[src/rtl/q_maze_pkg.sv]
// Shared types and constants for the 6x6 maze Q-learner.
// States are numbered 1..36; 0 is the reset/unused encoding.
package q_maze_pkg;

  localparam int unsigned N_STATES  = 36;
  localparam int unsigned N_ACTIONS = 4;
  localparam int unsigned GRID_W    = 6;

  typedef logic [$clog2(N_STATES + 1)-1:0] state_t;
  typedef logic [1:0]                      action_t;
  typedef logic signed [31:0]              q_t;
  typedef q_t                              q_row_t [N_ACTIONS];

  typedef enum logic [2:0] {
    CtrlIdle   = 3'd0,
    CtrlRead   = 3'd1,
    CtrlSelect = 3'd2,
    CtrlStep   = 3'd3,
    CtrlWait   = 3'd4,
    CtrlUpd    = 3'd5,
    CtrlCheck  = 3'd6,
    CtrlDone   = 3'd7
  } ctrl_state_e;

endpackage

[src/rtl/q_action_select.sv]
// Combinational epsilon-greedy action choice over one Q row.
// Greedy pick is a signed argmax with ties resolved to the lowest index.
module q_action_select
  import q_maze_pkg::*;
(
  input  q_row_t       row,
  input  logic [9:0]   rnd,
  input  logic [7:0]   epsilon,
  output action_t      action
);

  action_t best_idx;
  q_t      best_val;

  always_comb begin
    best_idx = '0;
    best_val = row[0];
    // Strict '>' keeps the earlier index on ties.
    for (int unsigned i = 1; i < N_ACTIONS; i++) begin
      if (row[i] > best_val) begin
        best_val = row[i];
        best_idx = action_t'(i);
      end
    end
  end

  assign action = (rnd[7:0] < epsilon) ? rnd[9:8] : best_idx;

endmodule

[src/rtl/q_episode_ctrl.sv]
// Episode sequencer: reads a Q row, picks an action, steps the environment,
// scores the move and hands the transition to the Q-update unit.
module q_episode_ctrl
  import q_maze_pkg::*;
#(
  parameter int unsigned NUM_EPISODES = 200,
  parameter int unsigned MAX_STEPS    = 100,
  parameter logic [7:0]  EPSILON      = 8'd26,
  parameter logic [15:0] LFSR_SEED    = 16'hACE1,
  parameter q_t          REWARD_GOAL  = 32'sd100,
  parameter q_t          REWARD_WALL  = -32'sd10,
  parameter q_t          REWARD_STEP  = -32'sd1
) (
  input  logic         clk,
  input  logic         rst,
  input  logic         start,
  input  state_t       start_state,
  input  state_t       target_state,
  output logic         q_rd_req,
  output state_t       q_rd_state,
  input  logic         q_rd_ack,
  input  q_row_t       q_rd_row,
  output logic         env_done,
  output state_t       env_state,
  output logic [3:0]   env_action,
  input  logic         env_valid,
  input  state_t       env_next_state,
  output logic         upd_req,
  input  logic         upd_ack,
  output state_t       upd_state,
  output action_t      upd_action,
  output state_t       upd_next,
  output q_t           upd_reward,
  output logic         upd_terminal,
  output logic [15:0]  episode_count,
  output logic [7:0]   step_count,
  output logic         busy,
  output logic         training_done
);

  ctrl_state_e state_q, state_d;
  logic [15:0] lfsr_q, lfsr_d;
  state_t      cur_q, cur_d;
  state_t      nxt_q, nxt_d;
  q_row_t      row_q, row_d;
  action_t     action_q, action_d;
  q_t          reward_q, reward_d;
  logic        terminal_q, terminal_d;
  logic [15:0] ep_q, ep_d;
  logic [7:0]  step_q, step_d;
  action_t     sel_action;

  q_action_select u_select (
    .row     (row_q),
    .rnd     (lfsr_q[9:0]),
    .epsilon (EPSILON),
    .action  (sel_action)
  );

  // Galois form of x^16+x^14+x^13+x^11+1, shifting right.
  assign lfsr_d = {1'b0, lfsr_q[15:1]} ^ (lfsr_q[0] ? 16'hB400 : 16'h0000);

  always_comb begin
    state_d    = state_q;
    cur_d      = cur_q;
    nxt_d      = nxt_q;
    row_d      = row_q;
    action_d   = action_q;
    reward_d   = reward_q;
    terminal_d = terminal_q;
    ep_d       = ep_q;
    step_d     = step_q;
    case (state_q)
      CtrlIdle, CtrlDone: begin
        if (start) begin
          cur_d   = start_state;
          ep_d    = '0;
          step_d  = '0;
          state_d = CtrlRead;
        end
      end
      CtrlRead: begin
        if (q_rd_ack) begin
          row_d   = q_rd_row;
          state_d = CtrlSelect;
        end
      end
      CtrlSelect: begin
        action_d = sel_action;
        state_d  = CtrlStep;
      end
      CtrlStep: state_d = CtrlWait;
      CtrlWait: begin
        if (env_valid) begin
          nxt_d      = env_next_state;
          terminal_d = (env_next_state == target_state);
          // Goal outranks wall when the target is also the current cell.
          if (env_next_state == target_state) begin
            reward_d = REWARD_GOAL;
          end else if (env_next_state == cur_q) begin
            reward_d = REWARD_WALL;
          end else begin
            reward_d = REWARD_STEP;
          end
          state_d = CtrlUpd;
        end
      end
      CtrlUpd: begin
        if (upd_ack) begin
          step_d  = (step_q == 8'hFF) ? step_q : step_q + 8'd1;
          state_d = CtrlCheck;
        end
      end
      CtrlCheck: begin
        if (terminal_q || ({24'd0, step_q} == MAX_STEPS)) begin
          ep_d   = ep_q + 16'd1;
          step_d = '0;
          cur_d  = start_state;
        end else begin
          cur_d = nxt_q;
        end
        state_d = ({16'd0, ep_d} == NUM_EPISODES) ? CtrlDone : CtrlRead;
      end
      default: state_d = CtrlIdle;
    endcase
  end

  always_ff @(posedge clk or negedge rst) begin
    if (!rst) begin
      state_q    <= CtrlIdle;
      lfsr_q     <= LFSR_SEED;
      cur_q      <= '0;
      nxt_q      <= '0;
      row_q      <= '{default: '0};
      action_q   <= '0;
      reward_q   <= '0;
      terminal_q <= 1'b0;
      ep_q       <= '0;
      step_q     <= '0;
    end else begin
      state_q    <= state_d;
      lfsr_q     <= lfsr_d;
      cur_q      <= cur_d;
      nxt_q      <= nxt_d;
      row_q      <= row_d;
      action_q   <= action_d;
      reward_q   <= reward_d;
      terminal_q <= terminal_d;
      ep_q       <= ep_d;
      step_q     <= step_d;
    end
  end

  // Interface fields are zeroed outside their own phase so idle buses stay quiet.
  assign q_rd_req      = (state_q == CtrlRead);
  assign q_rd_state    = q_rd_req ? cur_q : '0;
  assign env_done      = (state_q == CtrlStep);
  assign env_state     = env_done ? cur_q : '0;
  assign env_action    = env_done ? {2'b00, action_q} : 4'd0;
  assign upd_req       = (state_q == CtrlUpd);
  assign upd_state     = upd_req ? cur_q : '0;
  assign upd_action    = upd_req ? action_q : '0;
  assign upd_next      = upd_req ? nxt_q : '0;
  assign upd_reward    = upd_req ? reward_q : '0;
  assign upd_terminal  = upd_req & terminal_q;
  assign episode_count = ep_q;
  assign step_count    = step_q;
  assign busy          = (state_q != CtrlIdle) && (state_q != CtrlDone);
  assign training_done = (state_q == CtrlDone);

endmodule

[config.mk]
export PLATFORM = ihp-sg13g2
export DESIGN_NAME = q_episode_ctrl
export DESIGN_NICKNAME = d
export VERILOG_FILES = /design/src/rtl/q_maze_pkg.sv /design/src/rtl/q_action_select.sv /design/src/rtl/q_episode_ctrl.sv
export SDC_FILE = /design/constraint.sdc
export NUM_CORES = 1
export LEC_CHECK = 0
export ABC_AREA = 1
export BUFFER_PORTS_ARGS = -buffer_cell sg13g2_buf_2
export CORE_MARGIN = 20
export CORE_UTILIZATION = 51
export CTS_CLUSTER_SIZE = 6
export DETAILED_ROUTE_END_ITERATION = 10
export GPL_TIMING_DRIVEN = 0
export PLACE_DENSITY = 0.79
export SETUP_SLACK_MARGIN = 0.5
export SYNTH_ARGS = -nofsm -noshare
export SYNTH_HDL_FRONTEND = slang
export SYNTH_SLANG_ARGS = --single-unit
export TNS_END_PERCENT = 100
[constraint.sdc]
create_clock -name clk -period 3.21 [get_ports clk]
set_clock_uncertainty 0.1 [all_clocks]
set_input_delay 0.321 -clock clk [delete_from_list [all_inputs] [get_ports clk]]
set_output_delay 0.321 -clock clk [all_outputs]
set_load 0.1 [all_outputs]
# Yosys cells after proc, flatten, opt, wreduce, memory -nomap -nowiden

Cells that the tools add are included.

Register bits: 218
Latch bits: 0
Bits in writable memories: 0
Memory bits (read-only): 0
Bits of input ports: 152
Memories: 0

Add/sub/neg operators: 2
$mul: 0
Div/mod/pow operators: 0
$lt $le $gt $ge: 4
Eq/ne operators: 19
Shift-type cells: 0
Muxes and demuxes: 34
Bitwise operators: 2
Reductions and logical operators: 12

Operator list:

| cell                    | count |
|---|---|
| $mux W32                | 4 |
| $gt A32 B32 Y1          | 3 |
| $mux W16                | 4 |
| $mux W6                 | 6 |
| $mux W8                 | 4 |
| $pmux W16 S2            | 1 |
| $pmux W8 S3             | 1 |
| $pmux W3 S7             | 1 |
| $add A16 B1 Y16 const B | 1 |
| $eq A16 B8 Y1 const B   | 1 |
| $xor A15 B16 Y16        | 1 |
| $mux W3                 | 5 |
| $eq A3 B3 Y1 const B    | 4 |
| $eq A6 B6 Y1            | 2 |
| $pmux W6 S2             | 1 |
| $mux W2                 | 5 |
| $add A8 B1 Y8 const B   | 1 |
| $eq A8 B7 Y1 const B    | 1 |
| $eq A8 B8 Y1 const B    | 1 |
| $lt A8 B5 Y1 const B    | 1 |
| $ne A2 B2 Y1 const B    | 4 |
| $eq A3 B2 Y1 const B    | 2 |
| $reduce_and A2 Y1       | 3 |
| $reduce_bool A3 Y1      | 2 |
| other kinds (13)        | 14 |

# Depth between registers and ports, before layout

Gate-level depths: netlist (run 1).

Depth in word-level cells: 7
Depth in mapped cells: 55
Depth with buffers taken out: 55

# Modules after synthesis

Synthesis (run 1) repeated with hierarchy kept, for this count alone.

Cell total of the unflattened synthesis: 1,364
Area total of the unflattened synthesis: 20,458.0 µm²

By module, submodules not included:

| module          | times used | cells an instance | area an instance (µm²) | sequential area each (µm²) |
|---|---|---|---|---|
| q_episode_ctrl  | 1          | 683               | 14,547.3               | 9,258.9 |
| q_action_select | 1          | 681               | 5,910.7                | 0.0 |

# Worst setup path before layout (run 1)

OpenSTA, ideal clock, no wires.

Path kind: register -> output
Start point: register state_q[0]
End point: output port upd_reward[10]
Data arrival time: 3.467 ns
Required time: 2.789 ns
Path slack: -0.678 ns
Stages on the path, launching flop included: 9
Buffers on the path: 4
Cells stage by stage: dfrbpq_1 -> buf_1 -> inv_1 -> nor3_1 -> inv_1 -> buf_1 -> buf_1 -> nor2_1 -> buf_1

Longest elaborated chain between the ends: 2

Ends and longest elaborated chain:

| what                   | RTL line              | text |
|---|---|---|
| from (decl)            | q_episode_ctrl.sv:41  | `ctrl_state_e state_q, state_d;` |
| from (signal assigned) | q_episode_ctrl.sv:130 | `state_q <= CtrlIdle;` |
| from (signal assigned) | q_episode_ctrl.sv:141 | `state_q <= state_d;` |
| $eq A3 B3 Y1           | q_episode_ctrl.sv:160 | `assign upd_req = (state_q == CtrlUpd);` |
| via upd_req            | q_episode_ctrl.sv:28  | `output logic upd_req,` |
| $mux W32               | q_episode_ctrl.sv:164 | `assign upd_reward = upd_req ? reward_q : '0;` |
| to (decl)              | q_episode_ctrl.sv:33  | `output q_t upd_reward,` |

The timed path passes the listed nets, and every way through them passes these cells.

# Worst setup path after layout (run 1)

Start point: register row_q[118] (netlist name)
End point: register action_q[0]

Longest elaborated chain between the ends: 7
Elaborated cells on any way between the ends: 9
Classes of those cells: 3 x order compare; 6 x mux

Ends and longest elaborated chain:

| what                   | RTL line              | text |
|---|---|---|
| from (decl)            | q_episode_ctrl.sv:45  | `q_row_t row_q, row_d;` |
| from (signal assigned) | q_episode_ctrl.sv:145 | `row_q <= row_d;` |
| $gt A32 B32 Y1         | q_action_select.sv:20 | `if (row[i] > best_val) begin` |
| $mux W32               | q_action_select.sv:20 |  |
| $gt A32 B32 Y1         | q_action_select.sv:20 |  |
| $mux W32               | q_action_select.sv:20 |  |
| $gt A32 B32 Y1         | q_action_select.sv:20 |  |
| $mux W2 *              | q_action_select.sv:20 |  |
| $mux W2 *              | q_action_select.sv:27 | `assign action = (rnd[7:0] < epsilon) ? rnd[9:8] : best_idx;` |
| to (signal assigned)   | q_episode_ctrl.sv:146 | `action_q <= action_d;` |
| to (decl)              | q_episode_ctrl.sv:46  | `action_t action_q, action_d;` |

Mark *: on every way between the ends. The rest lies on a longest branch, timed or not.
A chain may end at the register's enable or synchronous reset.

==> flow_summary.json, run 1 <==
{
  "status": "finished, violations left",
  "failed_checks": "fanout limit, setup timing",
  "p_seq_frac": 0.291,
  "initial_core_util": 0.5275,
  "tightest_slew_ns": 0.3847,
  "r2r_start": "row_q[118]",
  "final_layout_size_suffix_gt1_frac": 0.2595,
  "highest_layer": "Metal5",
  "synthFlopType": "dfrbpq_1",
  "drv_cap": 0,
  "cp.arrival_ns": 5.07,
  "fin_crit_ns": 4.912,
  "mappedNetlistArea_um2": 20210,
  "irDropWorstVdd_uv": 22460,
  "drc": 0,
  "drv_fanout": 1,
  "wirelength_metal2_um": 29350,
  "gr-total-overflow": 0,
  "grt_pass1_vias": 11600,
  "hpwl_um": 43010,
  "core_um2": 38310,
  "final_hold_viol_count": 0,
  "r2r_cells": 55,
  "wl_metal4_um": 4984,
  "slowest_stage": "nand4_1",
  "yosysTopAreaCell": "dfrbpq_1",
  "setup_viol": 2,
  "wl_metal3_um": 23910,
  "final_util": 0.7208,
  "drtAntennaViolNets": 0,
  "synth_warnings": 1,
  "worstReg2RegEnd": "action_q[0]",
  "crit_path_start_kind": "register",
  "period_share": 1.530,
  "synth.area.top_cells": "dfrbpq_1 (46%), nor2_1 (8.5%), nand2_1 (7.8%)",
  "cts.path.max_buffers": 3,
  "wl_um": 58330,
  "path_class": "reg2reg",
  "min_to": "row_q[122]",
  "avgSynthCellArea_um2": 13.80,
  "n_tap_cell": 0,
  "min_path_cells": 3,
  "synth_common_cells": "nor2_1 (237), nand2_1 (216), inv_1 (202)",
  "io_buffers": 241,
  "cpPeakStageDelay_ns": 0.23,
  "pwr-share-clk": 0.140,
  "cts_tree": "built",
  "pwr-share-comb": 0.568,
  "antenna_cells": 0,
  "min_from": "q_rd_row[122]",
  "vias": 12250,
  "yosysTopAreaCellShare": 0.4582,
  "ios": 244,
  "drv_slew": 0,
  "yosys_register_bits": 189,
  "p_int_uw": 9648,
  "crit_path_frequent_cell": "buf_1",
  "ys_seq_area_frac": 0.4582,
  "clk_latency_ns": 0.38,
  "die_h_um": 239.1,
  "wl_per_cell_um": 28.45,
  "cts-buffers-inserted": 49,
  "cp.required_ns": 3.37,
  "hp-class": "in2reg",
  "path_clk_slew_ns": 0.03,
  "slew_headroom": 0.8466,
  "cts_root_buf": "buf_8",
  "path_max_fanout": 8,
  "rsz0062_at_grt": "true",
  "power_uw": 16120,
  "fin_nets": 2198,
  "gr-usage-all-layers": 0.1281,
  "fmax_mhz": 203.6,
  "die_x_um": 239.1,
  "synth.most_common_cell": "nor2_1",
  "fin_ws_ns": -1.702,
  "gp_congestion": 0.5475,
  "clkSinkCount": 189,
  "layout.cells.non_filler": 2050,
  "syn_to_final_growth_pct": 36.65,
  "grt_first_pass_wirelength_um": 84330,
  "via_per_inst": 5.973,
  "dpl.cell_count": 1788,
  "leakage_uw": 0.8991,
  "fin_tns_setup_ns": -3.398,
  "cp-end-kind": "register",
  "whs_ns": 0.02657,
  "synth.distinct_cells": 34,
  "synth_cells": 1464,
  "cts_htree_levels": 5,
  "switching_share": 0.4014,
  "grt_antenna_before_repair": 0,
  "fp-row-count": 51,
  "p_sw_uw": 6471,
  "dieArea_um2": 57140,
  "grt_start_max_net_pins": 17,
  "drtIter0Drc": 1007,
  "drt-pass1-iter-count": 5,
  "fillers": 1767,
  "power_density_nw_per_um2": 583.8,
  "reg2reg_slack_ns": -1.70
}
[state kept, by name, indices dropped and copies added, names as in the netlist, 2 cells and up]
name and cells:
state_q 3, lfsr_q 16, step_count 8, episode_count 16
nxt_q 6, cur_q 6, action_q 2, reward_q 3
row_q 128
[power groups by stage]
| stage | Sequential (uW) | Combinational [uW] | Clock, uW |
|---|---|---|---|
| CTS | 4680 | 8150 | 2260 |
| detailed placement | 4690 | 6900 | 0 |
| global route | 4760 | 9820 | 2360 |
| global placement | 4690 | 6560 | 0 |
| finish | 4690 | 9160 | 2260 |
| floorplan | 4650 | 5170 | 0 |
[per-stage QoR]
stage | setup WS (ns) | instance area, um^2
floorplan | -0.1156 | 20570
global placement | -1.007 | 22760
detailed placement | -2.120 | 23350
CTS | -1.150 | 26530
global route | -1.858 | 27610
finish | -1.702 | 27610
[per-layer routing]
metal | vias up | global-route usage
Metal1 | 6006 | -
Metal2 | 5535 | 0.3256
Metal3 | 688 | 0.1922
Metal4 | 16 | 0.01028
Metal5 | - | 0
[repair_timing]
action / in CTS / in global routing
gates resized for setup: 73 / 80
setup buffers: 127 / 37
endpoints found under the setup margin: 5 / 20
gates cloned: 0 / 0
hold endpoints to repair: 17 / 26
hold buffers: 17 / 26
pin swaps: 44 / 45
[worst max-delay path, delay by kind of cell, from the launching register on]
kind	cells	cell delay, ns
AOI/OAI and AO/OA	3	0.31
buffers and inverters	33	2.48
DFF	1	0.20
and+or+nand+nor	19	1.70
[worst max path at each step]
stage,startpoint,endpoint,slack (ns),depth (start not counted)
3_5_place_dp,row_q[85],action_q[0],-2.12,38
3_3_place_gp,row_q[117],action_q[1],-1.01,35
6_report,row_q[118],action_q[0],-1.70,55
4_1_cts,row_q[118],action_q[1],-1.15,55
2_1_floorplan,row_q[117],action_q[0],-0.12,42
5_1_grt,row_q[118],action_q[1],-1.86,56
[layout make-up]
type | instances | area [um^2] | share of cell area
Clock buffer | 52 | 1526 | 0.05526
Tie cell | 2 | 14.52 | 0.0005257
Timing Repair Buffer | 530 | 5144 | 0.1863
Sequential cell | 189 | 9282 | 0.3362
Inverter | 214 | 1216 | 0.04402
Multi-Input combinational cell | 982 | 9235 | 0.3344
Buffer | 78 | 1179 | 0.04271
Clock inverter | 3 | 16.33 | 0.0005914
[logic make-up (layout without fill, tap and decap cells)]
logic type	count (synthesis)	in the layout	synth area share
other	1	2	0.0003592
and+or+nand+nor	629	629	0.2547
AOI/OAI and AO/OA	291	291	0.1354
xor gates and xnor gates	30	30	0.02155
muxes	32	32	0.02873
DFF	189	189	0.4582
buffers and inverters	292	877	0.1010
[cells in the final DEF, fill, tap and decap left out, types with 9 or more instances in the layout]
cell | netlist | layout
mux2_1 | 32 | 32
buf_16 | 4 | 30
nor2_1 | 237 | 212
o21ai_1 | 103 | 103
buf_2 | 1 | 281
nor4_2 | 6 | 9
nand2_2 | 21 | 55
inv_1 | 202 | 193
dfrbpq_1 | 189 | 176
inv_2 | 11 | 22
xnor2_1 | 24 | 24
nor3_1 | 22 | 16
nor3_2 | 8 | 14
buf_1 | 65 | 241
dfrbpq_2 | 0 | 13
nor2b_1 | 13 | 13
a21o_1 | 9 | 9
nor2_2 | 5 | 30
a22oi_1 | 30 | 30
nand2_1 | 216 | 182
nand2b_1 | 26 | 26
nand4_1 | 19 | 19
a21oi_1 | 147 | 139
buf_8 | 8 | 60
a21oi_2 | 1 | 9
nand3_1 | 35 | 35
dlygate4sd3_1 | 0 | 43
Power figures use the tool's default switching activity.
==> run 2: changes to the inputs <==
--- a/config.mk
+++ b/config.mk
@@ -8,11 +8,12 @@
 export ABC_AREA = 1
 export BUFFER_PORTS_ARGS = -buffer_cell sg13g2_buf_2
 export CORE_MARGIN = 20
-export CORE_UTILIZATION = 51
+export CORE_UTILIZATION = 52
+export CTS_BUF_LIST = sg13g2_buf_4
 export CTS_CLUSTER_SIZE = 6
 export DETAILED_ROUTE_END_ITERATION = 10
 export GPL_TIMING_DRIVEN = 0
-export PLACE_DENSITY = 0.79
+export PLACE_DENSITY = 0.8
 export SETUP_SLACK_MARGIN = 0.5
 export SYNTH_ARGS = -nofsm -noshare
 export SYNTH_HDL_FRONTEND = slang
==> flow_summary.json, run 2 (same netlist as run 1, synthesis figures left out) <==
{
  "wl_per_cell_um": 27.49,
  "hp-class": "in2reg",
  "grt_antenna_before_repair": 0,
  "layout.cells.most_common": "buf_2",
  "power_uw": 14310,
  "vias": 12400,
  "io_buffers": 241,
  "final_util": 0.7292,
  "gr-usage-all-layers": 0.1242,
  "pwr-share-comb": 0.592,
  "irDropWorstVdd_uv": 19440,
  "grt_pass1_vias": 11370,
  "regMostFlops": "row_q",
  "cts_root_buf": "buf_4",
  "p_int_uw": 8352,
  "fin_nets": 2240,
  "cts_tree": "built",
  "grt_start_max_net_pins": 17,
  "largest_reg_flops": 128,
  "reg2reg_slack_ns": -1.22,
  "syn_to_final_growth_pct": 36.90,
  "dieArea_um2": 56230,
  "path_max_fanout": 8,
  "clk_latency_ns": 0.40,
  "cts.path.max_buffers": 3,
  "failed_checks": "fanout limit, setup timing",
  "placed_area_um2": 23350,
  "cp.arrival_ns": 4.60,
  "cts-buffers-inserted": 49,
  "min_from": "q_rd_row[59]",
  "whs_ns": 0.02489,
  "drc": 0,
  "cts_htree_levels": 5,
  "n_tap_cell": 0,
  "min_path_cells": 3,
  "fp-row-count": 51,
  "clkSinkCount": 189,
  "p_seq_frac": 0.327,
  "tightest_slew_ns": 0.3427,
  "min_to": "row_q[59]",
  "crit_start": "row_q[117]",
  "drt-pass1-iter-count": 4,
  "setup_viol": 2,
  "cpPeakStageDelay_ns": 0.20,
  "drtAntennaViolNets": 0,
  "leakage_uw": 0.8797,
  "final_layout_size_suffix_gt1_frac": 0.2351,
  "path_clk_slew_ns": 0.05,
  "critPathBufInv": 13,
  "status": "finished, violations left",
  "drv_slew": 0,
  "gr-total-overflow": 0,
  "layout_common_cells": "buf_2 (257), buf_1 (223), nor2_1 (214)",
  "fin_crit_ns": 4.429,
  "via_per_inst": 5.924,
  "dpl.cell_count": 1788,
  "drtIter0Drc": 1245,
  "hpwl_um": 42510,
  "layout.cells.non_filler": 2093,
  "slew_headroom": 0.8633,
  "pwr-share-clk": 0.080,
  "power_density_nw_per_um2": 517.4,
  "die_h_um": 237.1,
  "initial_core_util": 0.5326,
  "final_hold_viol_count": 0,
  "path_class": "reg2reg",
  "r2r_cells": 51,
  "crit_path_start_kind": "register",
  "antenna_cells": 0,
  "period_share": 1.380,
  "switching_share": 0.4164,
  "core_um2": 37940,
  "p_sw_uw": 5960,
  "worstReg2RegEnd": "action_q[1]",
  "fmax_mhz": 225.8,
  "wl_um": 57540,
  "ios": 244,
  "fin_ws_ns": -1.219,
  "slowest_stage": "dfrbpq_2",
  "cp.required_ns": 3.38,
  "gp_congestion": 0.5476,
  "path_delay_family": "simple AND/OR/NAND/NOR gates",
  "drv_fanout": 1,
  "design_area_um2": 27660,
  "die_x_um": 237.1,
  "crit_path_frequent_cell": "nand2_2",
  "grt_first_pass_wirelength_um": 80320,
  "r2r_start": "row_q[117]",
  "drv_cap": 0,
  "cp-end-kind": "register",
  "rsz0062_at_grt": "true"
}
## run 2: changes by cell type in the layout (fill, tap and decap cells not counted), moves of 2 or more
cell,change
buf_2,-24
nand2_1,+18
buf_8,-33
buf_16,-18
nand2_2,-18
buf_1,-18
inv_1,+6
nor2_2,-2
inv_2,-3
buf_4,+57
dlygate4sd3_1,+75
nor2_1,+2
## run 2: through the flow
stage	setup slack (ns)	TNS [ns]
2_1_floorplan	-0.1156	-0.2308
3_3_place_gp	-1.018	-2.034
3_5_place_dp	-2.012	-4.021
4_1_cts	-1.044	-2.086
5_1_grt	-1.492	-2.979
6_report	-1.219	-2.437
## run 2: power by group through the flow
stage / logic, uW / registers, uW / clock network, uW
3_5_place_dp: 6870 / 4690 / 0
3_3_place_gp: 6550 / 4690 / 0
5_1_grt: 9100 / 4750 / 1250
2_1_floorplan: 5170 / 4650 / 0
6_report: 8480 / 4690 / 1150
4_1_cts: 7670 / 4660 / 1140
## run 2: final cells by class
cell class,instances,area (um^2)
plain buffers,78,1201
clock inverters,7,38.10
clock buffers,49,711.2
flip-flops and latches,189,9284
repair buffers,572,6046
inverters,214,1216
multi-input cells,982,9154
tie cells,2,14.52
fillers,1649,10270
## run 2: worst max path at each step
stage | to | slack (ns) | depth (start not counted)
floorplan | action_q[0] | -0.12 | 42
global placement | action_q[1] | -1.02 | 35
detailed placement | action_q[1] | -2.01 | 38
CTS | action_q[1] | -1.04 | 48
global route | action_q[1] | -1.49 | 52
finish | action_q[1] | -1.22 | 51
## run 2: metal layers
layer   global-route usage  up-vias  wire (um)
Metal5                   0        -         71
Metal4            0.002187       12       4236
Metal3              0.1909      663      23520
Metal2              0.3171     5641      29710
Metal1                   -     6083          -
## run 2: worst reg2reg max path, delay by kind of cell (launching register included)
family	cells	stage delay [ns]
simple gates	34	2.43
flops	1	0.20
compound gates	4	0.53
buf+inv	13	1.06
## run 2: timing repair
item	4_1_cts	5_1_grt
endpoints found under the hold margin	90	28
pin swaps	50	63
setup buffers	57	74
setup endpoints to repair	21	22
gates resized for setup	59	58
gates cloned	0	0
hold buffers	90	28
==> run 3: changes to the inputs <==
==> constraint.sdc (replaced) <==
create_clock -name clk -period 3.21 [get_ports clk]
set_clock_uncertainty 0.1 [all_clocks]
set_input_delay 0.321 -clock clk [delete_from_list [all_inputs] [get_ports clk]]
set_output_delay 0.321 -clock clk [all_outputs]
set_load 0.02 [all_outputs]
==> flow_summary.json, run 3 (same netlist as run 1, synthesis figures left out) <==
{
  "crit_path_start_kind": "register",
  "fp-row-count": 51,
  "grt_first_pass_wirelength_um": 82790,
  "syn_to_final_growth_pct": 33.48,
  "drtIter0Drc": 1077,
  "crit_path_frequent_cell": "buf_1",
  "die_h_um": 237.1,
  "final_hold_viol_count": 0,
  "path_class": "reg2reg",
  "cts_htree_levels": 5,
  "fmax_mhz": 195.0,
  "whs_ns": 0.03523,
  "io_buffers": 241,
  "status": "finished, violations left",
  "final_layout_size_suffix_gt1_frac": 0.2088,
  "final_util": 0.7110,
  "largest_reg_flops": 128,
  "wl_metal3_um": 23980,
  "cp.required_ns": 3.39,
  "cts-buffers-inserted": 49,
  "grt_start_max_net_pins": 17,
  "cpPeakStageDelay_ns": 0.20,
  "cts_root_buf": "buf_4",
  "die_x_um": 237.1,
  "drv_slew": 0,
  "cp.arrival_ns": 5.31,
  "placed_area_um2": 23000,
  "slew_headroom": 0.8536,
  "antenna_cells": 0,
  "gr-usage-all-layers": 0.1282,
  "initial_core_util": 0.5326,
  "dieArea_um2": 56230,
  "gp_congestion": 0.5510,
  "slowest_stage": "dfrbpq_2",
  "power_uw": 13170,
  "ios": 244,
  "post-place-ws_ns": -2.024,
  "wl_per_cell_um": 27.93,
  "drtAntennaViolNets": 0,
  "fin_nets": 2225,
  "gr-total-overflow": 0,
  "via_per_inst": 5.962,
  "hpwl_um": 42750,
  "wl_um": 57940,
  "fin_ws_ns": -1.917,
  "clkSinkCount": 189,
  "path_max_fanout": 3,
  "clk_latency_ns": 0.40,
  "n_tap_cell": 0,
  "drv_cap": 0,
  "core_um2": 37940,
  "tightest_slew_ns": 0.3670,
  "vias": 12370,
  "design_area_um2": 26970,
  "rsz0062_at_grt": "true",
  "cp-end-kind": "register",
  "cts.path.max_buffers": 3,
  "layout_common_cells": "buf_2 (268), nor2_1 (228), buf_1 (221)",
  "path_clk_slew_ns": 0.04,
  "wirelength_metal2_um": 29070,
  "leakage_uw": 0.8904,
  "power_density_nw_per_um2": 488.4,
  "failed_checks": "fanout limit, setup timing",
  "hp-class": "in2reg",
  "layout.cells.most_common": "buf_2",
  "grt_antenna_before_repair": 0,
  "fin_crit_ns": 5.127,
  "cts_tree": "built",
  "regMostFlops": "row_q",
  "drt-pass1-iter-count": 4,
  "grt_pass1_vias": 11870,
  "setup_viol": 2,
  "drc": 0,
  "drv_fanout": 1,
  "wl_metal4_um": 4793,
  "irDropWorstVdd_uv": 13280,
  "period_share": 1.597
}
==> run 3: cell types whose count changed in the layout (fill, tap and decap cells not counted), moves of 7 or more <==
cell	previous run	this run
buf_2	257	268
nor2_2	28	14
dfrbpq_1	175	183
nor2_1	214	228
buf_4	62	53
dfrbpq_2	14	6
buf_8	27	16
a21oi_1	140	147
a21oi_2	8	1
==> run 3: worst paths after layout <==
kind                               from     endpoint  slack (ns)  cells past startpoint
setup / recovery             row_q[118]  action_q[1]       -1.92                     69
hold / removal             q_rd_row[38]    row_q[38]        0.04                      3
setup reg to reg             row_q[118]  action_q[1]       -1.92                     69
hold reg to reg               lfsr_q[2]    lfsr_q[1]        0.11                      0
max in group asynchronous           rst    row_q[13]        1.86                      6
min in group asynchronous           rst     row_q[4]        0.40                      3
==> run 3: area by class of cell <==
type                       count  area (um^2)
tie                            2        14.52
timing repair buffer         557         5857
clock inverter                 3        16.33
fill                        1748        10970
sequential                   189         9270
multi-input combinational    982         9036
inverter                     214         1194
buffer                        78        874.5
clock buffer                  49        711.2
==> run 3: metal layers <==
metal,vias to the layer above,part of all wire,track usage
Metal1,6048,-,-
Metal2,5618,0.50,0.3198
Metal3,683,0.41,0.1955
Metal4,16,0.083,0.01156
Metal5,-,0.0017,0
==> run 3: timing repair <==
| action | CTS | global route |
|---|---|---|
| gates cloned | 0 | 0 |
| hold buffers | 82 | 37 |
| pin swaps | 29 | 18 |
| setup buffers | 90 | 25 |
| resized for setup | 42 | 48 |
| hold endpoints to repair | 82 | 37 |
| setup endpoints to repair | 35 | 38 |
==> run 3: power breakdown <==
part           switching, uW  internal, uW  total (uW)
Clock                    587           562        1150
Sequential               387          4290        4680
Combinational           4180          3160        7350
Total                   5160          8010       13200
==> run 3: critical path, delay by kind of cell (launching register included) <==
family | cells | cell delay, ns
flops | 1 | 0.20
buf+inv | 54 | 3.67
simple gates | 13 | 0.86
compound gates | 2 | 0.15
==> run 3: per-stage QoR <==
| stage | std cells | TNS [ns] |
|---|---|---|
| after floorplan | 1465 | -0.2570 |
| after global placement | 1706 | -2.006 |
| after detailed placement | 1788 | -4.043 |
| after CTS | 2012 | -2.652 |
| after global routing | 2074 | -4.346 |
| final | 2074 | -3.828 |
